Note: the PDK is modified. The flow below ran on IHP SG13G2 with a modified .lib file, in which the cells' delays, pin capacitances and power were randomly rescaled. The results are therefore not those of the original IHP SG13G2. The other PDK files (.lef, .gds, wire RC) are unchanged.

### config.mk
export PLATFORM = ihp-sg13g2
export DESIGN_NAME = multi_lane_stage_queue_flat
export DESIGN_NICKNAME = d
export VERILOG_FILES = /design/src/rtl/multi_lane_stage_queue_if.sv /design/src/rtl/multi_lane_stage_queue.sv /design/src/flat_wrapper.sv
export SDC_FILE = /design/constraint.sdc
export NUM_CORES = 1
export LEC_CHECK = 0
export ABC_AREA = 1
export BUFFER_PORTS_ARGS = -buffer_cell sg13g2_buf_4
export CORE_MARGIN = 22
export CORE_UTILIZATION = 45
export CTS_BUF_LIST = sg13g2_buf_2 sg13g2_buf_4 sg13g2_buf_8
export DETAILED_ROUTE_END_ITERATION = 10
export GPL_TIMING_DRIVEN = 0
export LIB_FILES = /design/modified/sg13g2_stdcell_typ_1p20V_25C.lib
export SLEW_MARGIN = 20
export SYNTH_ARGS = -nofsm -noshare
export SYNTH_HDL_FRONTEND = slang
export SYNTH_SLANG_ARGS = --single-unit
### constraint.sdc
create_clock -name clk -period 2.3 [get_ports clk]
set_input_delay 0 -clock clk [delete_from_list [all_inputs] [get_ports clk]]
set_output_delay 0 -clock clk [all_outputs]
set_load 0.05 [all_outputs]
### src/rtl/multi_lane_stage_queue_if.sv
// Handshake bundle for multi_lane_stage_queue: per-lane enqueue and dequeue lanes.
// The producer/consumer side uses master; the queue uses slave.
interface multi_lane_stage_queue_if #(
  parameter int WIDTH  = 2,
  parameter int DATA_W = 96
);
  logic [WIDTH-1:0]        enq_valid;
  logic [WIDTH*DATA_W-1:0] enq_data;
  logic                    enq_ready;
  logic [WIDTH-1:0]        deq_valid;
  logic [WIDTH*DATA_W-1:0] deq_data;
  logic [WIDTH-1:0]        deq_take;

  modport master (
    output enq_valid, enq_data, deq_take,
    input  enq_ready, deq_valid, deq_data
  );

  modport slave (
    input  enq_valid, enq_data, deq_take,
    output enq_ready, deq_valid, deq_data
  );
endinterface

### src/rtl/multi_lane_stage_queue.sv
// N-lane in-order buffer between pipeline stages, with compacting enqueue and prefix dequeue.
// Define QUEUE_STATS_EN to build the high-water-mark and drop counters.
module multi_lane_stage_queue #(
  parameter int WIDTH  = 2,
  parameter int DEPTH  = 8,
  parameter int DATA_W = 96
) (
  input  logic                     clk,
  input  logic                     resetn,
  input  logic                     flush,
  multi_lane_stage_queue_if.slave  q,
  output logic [$clog2(DEPTH):0]   count,
  output logic [$clog2(DEPTH):0]   hwm,
  output logic [15:0]              drop_cnt
);
  localparam int PW = $clog2(DEPTH);
  localparam int CW = PW + 1;

  logic [DATA_W-1:0] mem [DEPTH];
  logic [PW-1:0]     head;
  logic [PW-1:0]     tail;
  logic [CW-1:0]     free;
  logic [CW-1:0]     n_enq;
  logic [CW-1:0]     n_deq;
  logic [CW-1:0]     count_next;
  logic [CW-1:0]     offset [WIDTH];
  logic              enq_fire;
  logic              run;

  // Readiness looks only at registered occupancy; same-cycle dequeues do not free room.
  assign free        = CW'(DEPTH) - count;
  assign q.enq_ready = free >= CW'(WIDTH);
  assign enq_fire    = q.enq_ready & (|q.enq_valid);

  // Each valid lane lands at tail plus the number of valid lanes below it.
  always_comb begin
    n_enq = '0;
    for (int i = 0; i < WIDTH; i++) begin
      offset[i] = n_enq;
      if (q.enq_valid[i]) n_enq = n_enq + CW'(1);
    end
  end

  always_comb begin
    n_deq = '0;
    run   = 1'b1;
    for (int i = 0; i < WIDTH; i++) begin
      if (run && q.deq_take[i] && q.deq_valid[i]) n_deq = n_deq + CW'(1);
      else run = 1'b0;
    end
  end

  assign count_next = flush ? '0 : count + (enq_fire ? n_enq : '0) - n_deq;

  for (genvar g = 0; g < WIDTH; g++) begin : g_deq
    assign q.deq_valid[g]                   = count > CW'(g);
    assign q.deq_data[g*DATA_W +: DATA_W]   = mem[head + PW'(g)];
  end

  always_ff @(posedge clk or negedge resetn) begin
    if (!resetn) begin
      head  <= '0;
      tail  <= '0;
      count <= '0;
    end else if (flush) begin
      head  <= '0;
      tail  <= '0;
      count <= '0;
    end else begin
      count <= count_next;
      head  <= head + n_deq[PW-1:0];
      if (enq_fire) tail <= tail + n_enq[PW-1:0];
    end
  end

  always_ff @(posedge clk) begin
    if (enq_fire && !flush) begin
      for (int i = 0; i < WIDTH; i++) begin
        if (q.enq_valid[i]) mem[tail + offset[i][PW-1:0]] <= q.enq_data[i*DATA_W +: DATA_W];
      end
    end
  end

`ifdef QUEUE_STATS_EN
  always_ff @(posedge clk or negedge resetn) begin
    if (!resetn) begin
      hwm      <= '0;
      drop_cnt <= '0;
    end else begin
      if (count_next > hwm) hwm <= count_next;
      if ((|q.enq_valid) && !q.enq_ready && !flush && drop_cnt != 16'hFFFF)
        drop_cnt <= drop_cnt + 16'd1;
    end
  end
`else
  assign hwm      = '0;
  assign drop_cnt = '0;
`endif
endmodule

### src/flat_wrapper.sv
// flat-port wrapper written by rule: the top's interface ports become plain ports
module multi_lane_stage_queue_flat 
#(
  parameter int WIDTH  = 2,
  parameter int DEPTH  = 8,
  parameter int DATA_W = 96
)
  (clk, resetn, flush, count, hwm, drop_cnt, q_enq_valid, q_enq_data, q_deq_take, q_enq_ready, q_deq_valid, q_deq_data);
  multi_lane_stage_queue_if #(.WIDTH(WIDTH), .DATA_W(DATA_W)) q_i ();
  input  logic clk;
  input  logic resetn;
  input  logic flush;
  output logic [$clog2(DEPTH):0] count;
  output logic [$clog2(DEPTH):0] hwm;
  output logic [15:0] drop_cnt;
  input wire logic [$bits(q_i.enq_valid)-1:0] q_enq_valid;
  input wire logic [$bits(q_i.enq_data)-1:0] q_enq_data;
  input wire logic [$bits(q_i.deq_take)-1:0] q_deq_take;
  output wire logic [$bits(q_i.enq_ready)-1:0] q_enq_ready;
  output wire logic [$bits(q_i.deq_valid)-1:0] q_deq_valid;
  output wire logic [$bits(q_i.deq_data)-1:0] q_deq_data;
  assign q_i.enq_valid = q_enq_valid;
  assign q_i.enq_data = q_enq_data;
  assign q_i.deq_take = q_deq_take;
  assign q_enq_ready = q_i.enq_ready;
  assign q_deq_valid = q_i.deq_valid;
  assign q_deq_data = q_i.deq_data;
  multi_lane_stage_queue #(.WIDTH(WIDTH), .DEPTH(DEPTH), .DATA_W(DATA_W)) u_core (.clk(clk), .resetn(resetn), .flush(flush), .q(q_i), .count(count), .hwm(hwm), .drop_cnt(drop_cnt));
endmodule
### ihp-sg13g2_excerpts/config.mk
# Some lines of ihp-sg13g2/config.mk
# The design's config.mk overrides what is set with ?=.
export DONT_USE_CELLS += \
sg13g2_lgcp_1 \
sg13g2_sighold \
sg13g2_slgcp_1 \
sg13g2_dfrbp_2
export IO_PLACER_V ?= Metal2
export IO_PLACER_H ?= Metal3
export MIN_ROUTING_LAYER    ?= Metal2
export MAX_ROUTING_LAYER    ?= Metal5
### ihp-sg13g2_excerpts/tech.lef
# Some lines of ihp-sg13g2/lef/sg13g2_tech.lef
LAYER Metal2
  TYPE ROUTING ;
  DIRECTION VERTICAL ;
  PITCH 0.48 ;
  WIDTH 0.20 ;
END Metal2
LAYER Metal3
  TYPE ROUTING ;
  DIRECTION HORIZONTAL ;
  PITCH 0.42 ;
  WIDTH 0.20 ;
END Metal3
LAYER Metal4
  TYPE ROUTING ;
  DIRECTION VERTICAL ;
  PITCH 0.48 ;
  WIDTH 0.20 ;
END Metal4
LAYER Metal5
  TYPE ROUTING ;
  DIRECTION HORIZONTAL ;
  PITCH 0.42 ;
  WIDTH 0.20 ;
END Metal5
# Some lines of ihp-sg13g2/lef/sg13g2_stdcell.lef
SITE CoreSite
  CLASS CORE ;
  SIZE 0.48 BY 3.78 ;
END CoreSite
### ihp-sg13g2_excerpts/setRC.tcl
# Some lines of ihp-sg13g2/setRC.tcl
# Resistance in kohm and capacitance in pF, per um of wire. Final timing uses extracted values instead.
set_layer_rc -layer Metal2 -resistance 2.53519E-03 -capacitance 1.69121E-04
set_layer_rc -layer Metal3 -resistance 1.54329E-03 -capacitance 1.82832E-04
set_layer_rc -layer Metal4 -resistance 6.31424E-04 -capacitance 1.66454E-04
set_layer_rc -layer Metal5 -resistance 6.84051E-04 -capacitance 8.57431E-05
set_wire_rc -signal -resistance 2.07259E-03 -capacitance 1.73072E-04
set_wire_rc -clock -resistance 2.48603E-03 -capacitance 1.44812E-04
### ihp-sg13g2_excerpts/modified/cells.lib
/* modified .lib: these are not the original PDK's values */
/* An excerpt, not the whole library; the values are the modified ones that the flow read. Cells:
   for some kinds of gate, the type with the most instances after synthesis. It also covers part of
   the worst setup path after layout. Delay tables are given for some arcs of that path, cut to the
   rows and columns near its slews and loads. Where several tables fit an arc's edges, the slowest
   sets its delay; tables that set no delay on this path are left out. The other tables are samples,
   cut to their first index points. Other cells, attributes and tables are omitted. */
/* /design/modified/sg13g2_stdcell_typ_1p20V_25C.lib (modified) */
library (sg13g2_stdcell_typ_1p20V_25C) {
  delay_model : table_lookup;
  capacitive_load_unit (1,pf);
  leakage_power_unit : "1pW";
  time_unit : "1ns";
  voltage_unit : "1V";
  nom_voltage : 1.2;
  power_lut_template (POWER_7x7ds1) {
    variable_1 : input_transition_time;
    variable_2 : total_output_net_capacitance;
  }
  lu_table_template (TIMING_DELAY_7x7ds1) {
    variable_1 : input_net_transition;
    variable_2 : total_output_net_capacitance;
  }
  power_lut_template (passive_POWER_7x1ds1) {
    variable_1 : input_transition_time;
  }
  cell (sg13g2_a221oi_1) {
    area : 14.5152;
    pin (Y) {
      direction : "output";
      function : "!((A1*A2)+(B1*B2)+C1)";
      max_capacitance : 0.3;
      timing () {
        related_pin : "C1";
        timing_sense : negative_unate;
        timing_type : combinational;
        when : "(A1 * !A2 * !B1 * !B2)";
        cell_fall (TIMING_DELAY_7x7ds1) {
          index_1 ("0.3294, 0.6408");
          index_2 ("0.001, 0.0234");
          values ( \
            "0.0669348, 0.173189", \
            "0.0857851, 0.236446" \
          );
        }
      }
    }
    pin (A1) {
      direction : "input";
      capacitance : 0.00255123;
      rise_capacitance : 0.00252947;
      fall_capacitance : 0.00257299;
    }
    pin (A2) {
      direction : "input";
      capacitance : 0.00258212;
      rise_capacitance : 0.00262365;
      fall_capacitance : 0.0025406;
    }
    pin (B1) {
      direction : "input";
      capacitance : 0.0025151;
      rise_capacitance : 0.00250794;
      fall_capacitance : 0.00252225;
    }
    pin (B2) {
      direction : "input";
      capacitance : 0.00259771;
      rise_capacitance : 0.00265331;
      fall_capacitance : 0.00254211;
    }
    pin (C1) {
      direction : "input";
      capacitance : 0.00245607;
      rise_capacitance : 0.0025227;
      fall_capacitance : 0.00238945;
    }
  }
  cell (sg13g2_a22oi_1) {
    area : 10.8486;
    cell_leakage_power : 72.2098;
    pin (Y) {
      direction : "output";
      function : "!((A1*A2)+(B1*B2))";
      max_capacitance : 0.3;
      timing () {
        related_pin : "A2";
        timing_sense : negative_unate;
        timing_type : combinational;
        when : "(A1 * B1)";
        cell_rise (TIMING_DELAY_7x7ds1) {
          index_1 ("0.0186, 0.0966, 0.174, 0.3294");
          index_2 ("0.0234, 0.039");
          values ( \
            "0.157579, 0.230946", \
            "0.18528, 0.2591", \
            "0.208533, 0.282901", \
            "0.24955, 0.328379" \
          );
        }
      }
      internal_power () {
        related_pin : "B2";
        rise_power (POWER_7x7ds1) {
          index_1 ("0.0186, 0.0966");
          index_2 ("0.001, 0.0234");
          values ( \
            "0.0027888, 0.00305214", \
            "0.00250341, 0.00280845" \
          );
        }
      }
    }
    pin (A1) {
      direction : "input";
      capacitance : 0.0026691;
      rise_capacitance : 0.00264929;
      fall_capacitance : 0.00268892;
    }
    pin (A2) {
      direction : "input";
      capacitance : 0.00266229;
      rise_capacitance : 0.00270647;
      fall_capacitance : 0.00261812;
    }
    pin (B1) {
      direction : "input";
      capacitance : 0.00261257;
      rise_capacitance : 0.00273054;
      fall_capacitance : 0.0024946;
    }
    pin (B2) {
      direction : "input";
      capacitance : 0.00259324;
      rise_capacitance : 0.00264776;
      fall_capacitance : 0.00253872;
    }
  }
  cell (sg13g2_and2_1) {
    area : 9.072;
    cell_leakage_power : 111.464;
    pin (X) {
      direction : "output";
      function : "(A*B)";
      max_capacitance : 0.3;
      timing () {
        related_pin : "A";
        timing_sense : positive_unate;
        timing_type : combinational;
        cell_rise (TIMING_DELAY_7x7ds1) {
          index_1 ("0.0186, 0.0966, 0.174");
          index_2 ("0.001, 0.0234, 0.039");
          values ( \
            "0.0616567, 0.125626, 0.16627", \
            "0.0915931, 0.156468, 0.197041", \
            "0.111238, 0.176881, 0.217665" \
          );
        }
      }
    }
    pin (A) {
      direction : "input";
      capacitance : 0.00261884;
      rise_capacitance : 0.0026207;
      fall_capacitance : 0.00261696;
    }
    pin (B) {
      direction : "input";
      capacitance : 0.0026122;
      rise_capacitance : 0.00266718;
      fall_capacitance : 0.00255722;
    }
  }
  cell (sg13g2_buf_1) {
    area : 7.2576;
    cell_leakage_power : 54.0553;
    pin (X) {
      direction : "output";
      function : "A";
      max_capacitance : 0.3;
      timing () {
        related_pin : "A";
        timing_sense : positive_unate;
        timing_type : combinational;
        cell_rise (TIMING_DELAY_7x7ds1) {
          index_1 ("0.0186, 0.0966, 0.174, 0.3294, 0.6408");
          index_2 ("0.001, 0.0234, 0.039, 0.0648, 0.108, 0.18");
          values ( \
            "0.0387667, 0.0899457, 0.123935, 0.180039, 0.273756, 0.42995", \
            "0.06472, 0.116398, 0.150443, 0.206458, 0.300319, 0.456437", \
            "0.0809546, 0.133208, 0.167188, 0.223298, 0.317033, 0.473387", \
            "0.103668, 0.158109, 0.192025, 0.247882, 0.341507, 0.49771", \
            "0.134204, 0.194226, 0.227851, 0.283637, 0.376914, 0.533018" \
          );
        }
      }
    }
    pin (A) {
      direction : "input";
      capacitance : 0.00221812;
      rise_capacitance : 0.00224688;
      fall_capacitance : 0.00218937;
    }
  }
  cell (sg13g2_buf_4) {
    area : 14.5152;
    pin (X) {
      direction : "output";
      function : "A";
      max_capacitance : 1.2;
      timing () {
        related_pin : "A";
        timing_sense : positive_unate;
        timing_type : combinational;
        cell_rise (TIMING_DELAY_7x7ds1) {
          index_1 ("0.174, 0.3294");
          index_2 ("0.001, 0.0936, 0.156");
          values ( \
            "0.110814, 0.172641, 0.206667", \
            "0.145092, 0.211105, 0.24427" \
          );
        }
      }
    }
    pin (A) {
      direction : "input";
      capacitance : 0.00362811;
      rise_capacitance : 0.00378202;
      fall_capacitance : 0.00347421;
    }
  }
  cell (sg13g2_dfrbpq_1) {
    area : 48.9888;
    cell_leakage_power : 403.308;
    pin (Q) {
      direction : "output";
      function : "IQ";
      max_capacitance : 0.3;
      timing () {
        related_pin : "CLK";
        timing_sense : non_unate;
        timing_type : rising_edge;
        cell_rise (TIMING_DELAY_7x7ds1) {
          index_1 ("0.0186, 0.0966");
          index_2 ("0.0234, 0.039, 0.0648");
          values ( \
            "0.261436, 0.312549, 0.397356", \
            "0.306448, 0.357698, 0.442082" \
          );
        }
      }
    }
    pin (CLK) {
      direction : "input";
      capacitance : 0.00243732;
      rise_capacitance : 0.00261303;
      fall_capacitance : 0.00223232;
      internal_power () {
        rise_power (passive_POWER_7x1ds1) {
          index_1 ("0.0186, 0.0966");
          values ( \
            "0.0106049, 0.0102341" \
          );
        }
      }
    }
    pin (D) {
      direction : "input";
      capacitance : 0.00124927;
      rise_capacitance : 0.00124039;
      fall_capacitance : 0.00125815;
    }
    pin (RESET_B) {
      direction : "input";
      capacitance : 0.00447626;
      rise_capacitance : 0.004485;
      fall_capacitance : 0.00446897;
    }
    ff (IQ,IQN) {
      clear : "RESET_B'";
      clocked_on : "CLK";
      next_state : "D";
    }
  }
  cell (sg13g2_inv_1) {
    area : 5.4432;
    cell_leakage_power : 40.9521;
    pin (Y) {
      direction : "output";
      function : "!(A)";
      max_capacitance : 0.3;
      timing () {
        related_pin : "A";
        timing_sense : negative_unate;
        timing_type : combinational;
        cell_rise (TIMING_DELAY_7x7ds1) {
          index_1 ("0.0186, 0.0966, 0.174");
          index_2 ("0.001, 0.0234, 0.039");
          values ( \
            "0.0168631, 0.0696155, 0.105072", \
            "0.0326634, 0.104451, 0.14132", \
            "0.0405566, 0.132045, 0.173214" \
          );
        }
      }
      internal_power () {
        related_pin : "A";
        rise_power (POWER_7x7ds1) {
          index_1 ("0.0186, 0.0966, 0.174");
          index_2 ("0.001, 0.0234");
          values ( \
            "0.00156392, 0.00201111", \
            "0.00156346, 0.00176218", \
            "0.00175244, 0.0017048" \
          );
        }
      }
    }
    pin (A) {
      direction : "input";
      capacitance : 0.00301082;
      rise_capacitance : 0.00306516;
      fall_capacitance : 0.0029565;
    }
  }
  cell (sg13g2_nand2_1) {
    area : 7.2576;
    cell_leakage_power : 43.0602;
    pin (Y) {
      direction : "output";
      function : "!(A*B)";
      max_capacitance : 0.3;
      timing () {
        related_pin : "A";
        timing_sense : negative_unate;
        timing_type : combinational;
        cell_rise (TIMING_DELAY_7x7ds1) {
          index_1 ("0.0186, 0.0966");
          index_2 ("0.001, 0.0234");
          values ( \
            "0.0286247, 0.109444", \
            "0.0550691, 0.163186" \
          );
        }
      }
    }
    pin (A) {
      direction : "input";
      capacitance : 0.0031168;
      rise_capacitance : 0.00316185;
      fall_capacitance : 0.00307176;
    }
    pin (B) {
      direction : "input";
      capacitance : 0.00321637;
      rise_capacitance : 0.00334371;
      fall_capacitance : 0.00308902;
    }
  }
  cell (sg13g2_nor2_1) {
    area : 7.2576;
    cell_leakage_power : 49.7541;
    pin (Y) {
      direction : "output";
      function : "!(A+B)";
      max_capacitance : 0.3;
      timing () {
        related_pin : "A";
        timing_sense : negative_unate;
        timing_type : combinational;
        cell_rise (TIMING_DELAY_7x7ds1) {
          index_1 ("0.0186, 0.0966, 0.174");
          index_2 ("0.001, 0.0234");
          values ( \
            "0.0436258, 0.179834", \
            "0.068235, 0.212202", \
            "0.0816067, 0.240444" \
          );
        }
      }
    }
    pin (A) {
      direction : "input";
      capacitance : 0.00276702;
      rise_capacitance : 0.00274108;
      fall_capacitance : 0.00279295;
    }
    pin (B) {
      direction : "input";
      capacitance : 0.00265634;
      rise_capacitance : 0.00272342;
      fall_capacitance : 0.00258926;
    }
  }
  cell (sg13g2_o21ai_1) {
    area : 9.072;
    cell_leakage_power : 77.2504;
    pin (Y) {
      direction : "output";
      function : "!((A1+A2)*B1)";
      max_capacitance : 0.3;
      timing () {
        related_pin : "A1";
        timing_sense : negative_unate;
        timing_type : combinational;
        cell_rise (TIMING_DELAY_7x7ds1) {
          index_1 ("0.0186, 0.0966, 0.174");
          index_2 ("0.001, 0.0234, 0.039");
          values ( \
            "0.0554784, 0.18561, 0.274717", \
            "0.0791391, 0.212507, 0.301848", \
            "0.0945237, 0.235525, 0.325193" \
          );
        }
      }
    }
    pin (A1) {
      direction : "input";
      capacitance : 0.00354013;
      rise_capacitance : 0.00363739;
      fall_capacitance : 0.00344287;
    }
    pin (A2) {
      direction : "input";
      capacitance : 0.00350763;
      rise_capacitance : 0.00370392;
      fall_capacitance : 0.00331134;
    }
    pin (B1) {
      direction : "input";
      capacitance : 0.00337011;
      rise_capacitance : 0.0034646;
      fall_capacitance : 0.00327562;
    }
  }
  cell (sg13g2_tiehi) {
    area : 7.2576;
    cell_leakage_power : 48.7755;
    pin (L_HI) {
      direction : "output";
      function : "1";
    }
  }
  cell (sg13g2_xnor2_1) {
    area : 14.5152;
    cell_leakage_power : 186.976;
    pin (Y) {
      direction : "output";
      function : "!(A^B)";
      max_capacitance : 0.3;
      timing () {
        related_pin : "A";
        timing_sense : non_unate;
        timing_type : combinational;
        cell_rise (TIMING_DELAY_7x7ds1) {
          index_1 ("0.0186, 0.0966, 0.174");
          index_2 ("0.001, 0.0234");
          values ( \
            "0.0592917, 0.203192", \
            "0.0893122, 0.238255", \
            "0.107961, 0.26854" \
          );
        }
      }
    }
    pin (A) {
      direction : "input";
      capacitance : 0.00635262;
      rise_capacitance : 0.00639013;
      fall_capacitance : 0.00631512;
    }
    pin (B) {
      direction : "input";
      capacitance : 0.00574979;
      rise_capacitance : 0.00577386;
      fall_capacitance : 0.00572572;
    }
  }
}
# results with the modified .lib
Yosys cells after proc, flatten, opt, wreduce, memory -nomap -nowiden
Memory sizes are Yosys's and may differ from the RTL's. Cells that the tools add are included.

Bits in read-only memories: 0. Output and inout bits: 219. Bits in latches: 0. Memories kept: 1. RAM bits: 768. Logic and storage cells: 40. Bits in registers: 10. Input port bits: 199.

$add $sub $neg: 9. Reductions and logical operators: 7. Equal/unequal tests: 0. Bitwise logic cells: 1. Magnitude comparators: 3. Div/mod/pow operators: 0. Shifts and indexed selects: 0. Muxes and demuxes: 16. $mul: 0.

Memory list: u_core.mem (depth 8, width 96, rd ports 2, clocked after Yosys merged registers in 0, write ports 2, RTL line multi_lane_stage_queue.sv:19) `logic [DATA_W-1:0] mem [DEPTH];`.

Operator list (number): $mux W4 (4); $add A3 B3 Y3 (3); $mux W1 (9); $mux W3 (3); $gt A4 B1 Y1 const B (2); $add A1 B1 Y2 const B (2); $add A4 B4 Y4 (1); $ge A4 B2 Y1 const B (1); $logic_and A1 B1 Y1 (4); $sub A4 B4 Y4 (1); $sub A4 B4 Y4 const A (1); $add A3 B1 Y3 const B (1); $reduce_bool A2 Y1 (1); $reduce_or A2 Y1 (1); $and A1 B1 Y1 (1); $logic_not A1 Y1 (1).

Logic depth before layout (Yosys ltp)
Word-level depth: 8. Gate-level depth with buffers: 17. Depth with buffers taken out: 13.

Least setup slack after synthesis
No wires, ideal clock.

Path kind: register to register. Start: reg u_core.count[0]. End: mem u_core.mem[6][89]. Data required time: 2.159 ns. Clock period less this slack: 1.733 ns. Stages on the path, launching flop included: 17. Setup slack: 0.567 ns. Setup time: 0.141 ns. Data arrival time: 1.592 ns. Path buffers: 6. Cells stage by stage: dfrbpq_1 -> buf_4 -> nor2_2 -> a22oi_1 -> buf_4 -> o21ai_1 -> nor2_2 -> nand3b_1 -> nor2b_2 -> and2_1 -> buf_8 -> nor2_2 -> inv_2 -> buf_8 -> buf_16 -> buf_16 -> o21ai_1.

RTL lines: from (decl) (RTL line multi_lane_stage_queue.sv:12) `output logic [$clog2(DEPTH):0] count,`; from (signal assigned) (RTL line multi_lane_stage_queue.sv:70) `count <= count_next;`; to (decl) (RTL line multi_lane_stage_queue.sv:19).

Final worst setup path
Start: reg u_core.head[2]. End: out q_deq_data[51].

Cells in the longest elaborated chain, start to end: 1.

RTL lines: from (decl) (RTL line multi_lane_stage_queue.sv:20) `logic [PW-1:0] head;`; from (signal assigned) (RTL line multi_lane_stage_queue.sv:71) `head <= head + n_deq[PW-1:0];`; $mem_v2 Z8 W96; to (decl) (RTL line flat_wrapper.sv:21) `output wire logic [$bits(q_i.deq_data)-1:0] q_deq_data;`.

Every way passes these cells.

Cells and area after synthesis, for the excerpt's cell types
Instances and area: a22oi_1 (number 1313, area 14244.2 um2); inv_1 (number 1193, area 6493.7 um2); dfrbpq_1 (number 778, area 38113.3 um2); buf_1 (number 544, area 3948.1 um2); o21ai_1 (number 499, area 4526.9 um2); nor2_1 (number 456, area 3309.5 um2); a221oi_1 (number 182, area 2641.8 um2); nand2_1 (number 127, area 921.7 um2); and2_1 (number 52, area 471.7 um2); buf_4 (number 35, area 508.0 um2); xnor2_1 (number 2, area 29.0 um2); tiehi (number 1, area 7.3 um2); other types (18) (number 791, area 8057.8 um2); total (number 5973, area 83273.1 um2).

Slew, load and delay along the final worst setup path
With extracted wires. A load is pins plus wire; the timer also models wire resistance, so a delay can differ from the table's value at that load.

Path kind: register to output. Launch clock arrival: 0.3226 ns.

Arc by arc: dfrbpq_1 (timing arc CLK -> Q, edges rise -> rise, wire delay to the input 0.0000 ns, input transition 0.0273 ns, output load 0.0269 pF, arc delay 0.2776 ns); buf_1 (timing arc A -> X, edges rise -> rise, wire delay to the input 0.0011 ns, input transition 0.1358 ns, output load 0.0198 pF, arc delay 0.1164 ns); buf_1 (timing arc A -> X, edges rise -> rise, wire delay to the input 0.0000 ns, input transition 0.0695 ns, output load 0.0384 pF, arc delay 0.1392 ns); buf_1 (timing arc A -> X, edges rise -> rise, wire delay to the input 0.0003 ns, input transition 0.1262 ns, output load 0.1304 pF, arc delay 0.3534 ns); buf_1 (timing arc A -> X, edges rise -> rise, wire delay to the input 0.0005 ns, input transition 0.4144 ns, output load 0.0647 pF, arc delay 0.2559 ns); buf_1 (timing arc A -> X, edges rise -> rise, wire delay to the input 0.0002 ns, input transition 0.2093 ns, output load 0.1220 pF, arc delay 0.3471 ns); a221oi_1 (timing arc C1 -> Y, edges rise -> fall, wire delay to the input 0.0005 ns, input transition 0.3869 ns, output load 0.0114 pF, arc delay 0.1233 ns); a22oi_1 (timing arc A2 -> Y, edges fall -> rise, wire delay to the input 0.0002 ns, input transition 0.1012 ns, output load 0.0318 pF, arc delay 0.2258 ns); buf_4 (timing arc A -> X, edges rise -> rise, wire delay to the input 0.0016 ns, input transition 0.2461 ns, output load 0.0532 pF, arc delay 0.1621 ns).

Data arrival time: 2.3287 ns. Data required time: 2.3000 ns. Setup slack: -0.0287 ns.

# results with the modified .lib
==> impl_results.md <==
- P per Cell Area: 612.4 nW/um2
- Core Footprint: 183700 um2
- # IOs: 418
- Count of cell types in the netlist: 30
- Crit. path cell count: 8
- Yosys top cell area share: 45.77%
- Most frequent cells in the layout: a22oi_1 (1313), inv_1 (1190), buf_1 (803)
- Cell taking the most area after synthesis: dfrbpq_1
- Area Growth Syn to Fin: 24.49%
- Die Ht: 474.3 um
- Register area share after synthesis: 45.77%
- Global placement routability congestion: approximately 0.58
- Critical Path AT: 2.33 ns
- Worst VDD drop: about 23 mV
- Yosys reg bits: 778
- Reg2reg path depth: 16
- Vias per inst: 7.592
- Layout cell share with drive strength beyond 1: 9.822%
- Dpl ws: -0.6269 ns
- Worst Setup End Kind: output port
- Placed cell area: between 90000 and 100000 um2
- Root Driver: buf_8
- Status: finished, violations left
- Die Area: 225000 um2
- Tapcell Cnt: 0
- CP startpoint kind: flip-flop
- Post-route ant nets: 0
- Row count: 113
- Slew Limit Headroom: 76.71%
- Vias in the first global route: 52360
- First-pass GRT wire length: 547200 um
- Pin count of the biggest net entering global routing: 17
- Most common cell after layout, fill and taps aside: a22oi_1
- Final period utilization: 101.2%
- Clk_skew: ~0.013 ns
- Chip width: 474.3 um
- Failing checks: fanout limit, setup timing
- CTS sink cnt: roughly 780
- Wirelength per Cell: 54.36 um
- Clock Pin Slew Worst Setup and Hold Paths: 0.03 ns
- Max stage delay on crit path: approximately 0.35 ns
- Final Cell Area: 103700 um2
- Fmax: 429.4 MHz
- Clock Latency Late Sink: 0.34 ns
- Largest fanout on the critical path: 8
- Overall Global Routing Usage: 23.61%
- Yosys Warn Count: 1
- Syn Area/Cell: 13.95 um2
- Worst-Margin Slew: just under 0.6 ns
- Max-fanout violation count: 2
- Fin. Hold Viols: 0
- Slowest cell on the critical path: buf_1
- Worst EP required: around 2.3 ns
- Kind of critical path: flip-flop to output port
- Starting Density: 45.36%
- Nets: 8013
- Maxcap violations: 0
- DRC: 0
- Initial DRT Pass Iterations: 6
- Initial DRC count: 9454
- Worst Path Buf+Inv: 6
- Port Buffers: 203
- Hpwl dp: 326500 um
- Delay-heaviest family, CP: buffers and inverters
- Leakage: between 4000 and 5000 nW
- Vias: 59440
- H-tree Lvls: 4
- Final setup vio count: 1
- Gate Count Post-Synth: 5973
- Maximum clock insertion buffer count: 3
- Max-slew violations: 0
- Cts bufs inserted: 115
- Area of the mapped netlist: 83320 um2
- CTS tree: built
- Initial antenna violation count: 5
- Routed WL: 425600 um
- Worst path cell trace: buf_1, buf_1, buf_1, buf_1, buf_1, a221oi_1, a22oi_1, buf_4
- Final worst path period need: roughly 2.3 ns
- Final WS setup: -0.02872 ns
- Global route total overflow: 0
- WHS Path Cells: 4
- Top post-synthesis cells by area: dfrbpq_1 (46%), a22oi_1 (17%), inv_1 (7.8%)
- HP Class: input pin to flip-flop
- Most frequent cell on the critical path: buf_1
final timing paths:
| check | start | endpoint | slack [ns] |
|---|---|---|---|
| hold reg to reg | u_core.mem[0][90] | u_core.mem[0][90] | 0.33 |
| hold / removal | q_enq_valid[0] | u_core.tail[1] | 0.1 |
| min in group asynchronous | resetn | u_core.tail[2] | 0.15 |
| max in group asynchronous | resetn | u_core.head[1] | 1.90 |
| setup reg to reg | u_core.count[3] | u_core.mem[1][67] | 0.04 |
| setup / recovery | u_core.head[2] | q_deq_data[51] | -0.03 |
through the flow:
| stage | instances | total power [mW] | hold WS, ns | util (%) | setup TNS, ns |
|---|---|---|---|---|---|
| floorplan | 6759 | 39.99 | 0.1145 | - | 0 |
| global placement | 6962 | 51.08 | 0.2091 | 50.07 | -9.420 |
| detailed placement | 7435 | 52.74 | 0.1881 | 51.93 | -51.57 |
| CTS | 7829 | 62.00 | 0.01796 | 56.32 | 0 |
| global route | 7829 | 64.72 | 0.01532 | 56.46 | -0.01177 |
| finish | 7830 | 63.52 | 0.09931 | 56.46 | -0.02872 |
cell families (layout without fill, tap and decap cells):
kind of cell | after synthesis | after routing | synth area share, %
AOI/OAI and AO/OA | 2562 | 2562 | 31.91
xor gates and xnor gates | 2 | 2 | 0.03486
buffers and inverters | 1936 | 3006 | 15.87
DFF | 778 | 778 | 45.77
other | 2 | 789 | 0.01743
and+or+nand+nor | 693 | 693 | 6.399
area by class of cell:
cell class	instances	area [um2]
flip-flops and latches	778	38110
repair buffers	939	11430
clock inverters	1	7.258
inverters	1197	6535
multi-input cells	3257	31990
fillers	10520	79980
diodes	1	5.443
plain buffers	738	6853
clock buffers	131	3075
tie cells	788	5719
power breakdown:
group | total, mW | switching (mW) | internal [mW]
logic | 26.8 | 17.8 | 9.00
clock network | 8.74 | 3.73 | 5.01
registers | 28.0 | 2.96 | 25.0
total | 63.5 | 24.5 | 39.0
routing by layer:
metal | vias to the layer above | track usage (%) | routed length, um
Metal1 | 24190 | - | -
Metal2 | 26720 | 45.74 | 138800
Metal3 | 7150 | 37.20 | 178300
Metal4 | 1393 | 9.987 | 85940
Metal5 | - | 2.943 | 22580
synthesized netlist by cell type, drive strengths merged:
master and number:
a21o 1, a21oi 567, a221oi 182, a22oi 1313
and2 52, and3 8, buf 739, dfrbpq 778
inv 1197, nand2 128, nand3 2, nand3b 1
nand4 17, nor2 463, nor2b 8, nor3 14
o21ai 499, tiehi 1, tielo 1, xnor2 2
worst reg2reg max path, stage by stage, from the launching register on:
cell,delay (ns)
dfrbpq_1,0.26
inv_1,0.06
nor2_2,0.08
a22oi_1,0.07
buf_4,0.08
o21ai_1,0.07
nor2_2,0.08
buf_8,0.07
inv_1,0.04
nor2_1,0.04
buf_2,0.15
inv_1,0.05
buf_1,0.11
buf_1,0.34
buf_1,0.24
o21ai_1,0.09
dlygate4sd3_1,0.30
sequential cells by signal, summed over array words and instances, names as in the netlist:
register,cells
u_core.mem,768
u_core.count,4
u_core.head,3
u_core.tail,3
what timing repair did:
item                                    CTS  global route
endpoints found under the setup margin  325           458
cloned                                    0             0
hold endpoints to repair                771             0
pin swaps                                17             9
setup buffers                             3             1
hold buffers                            259             0
gates resized for setup                 239            76
(Power assumes the default switching activity.)
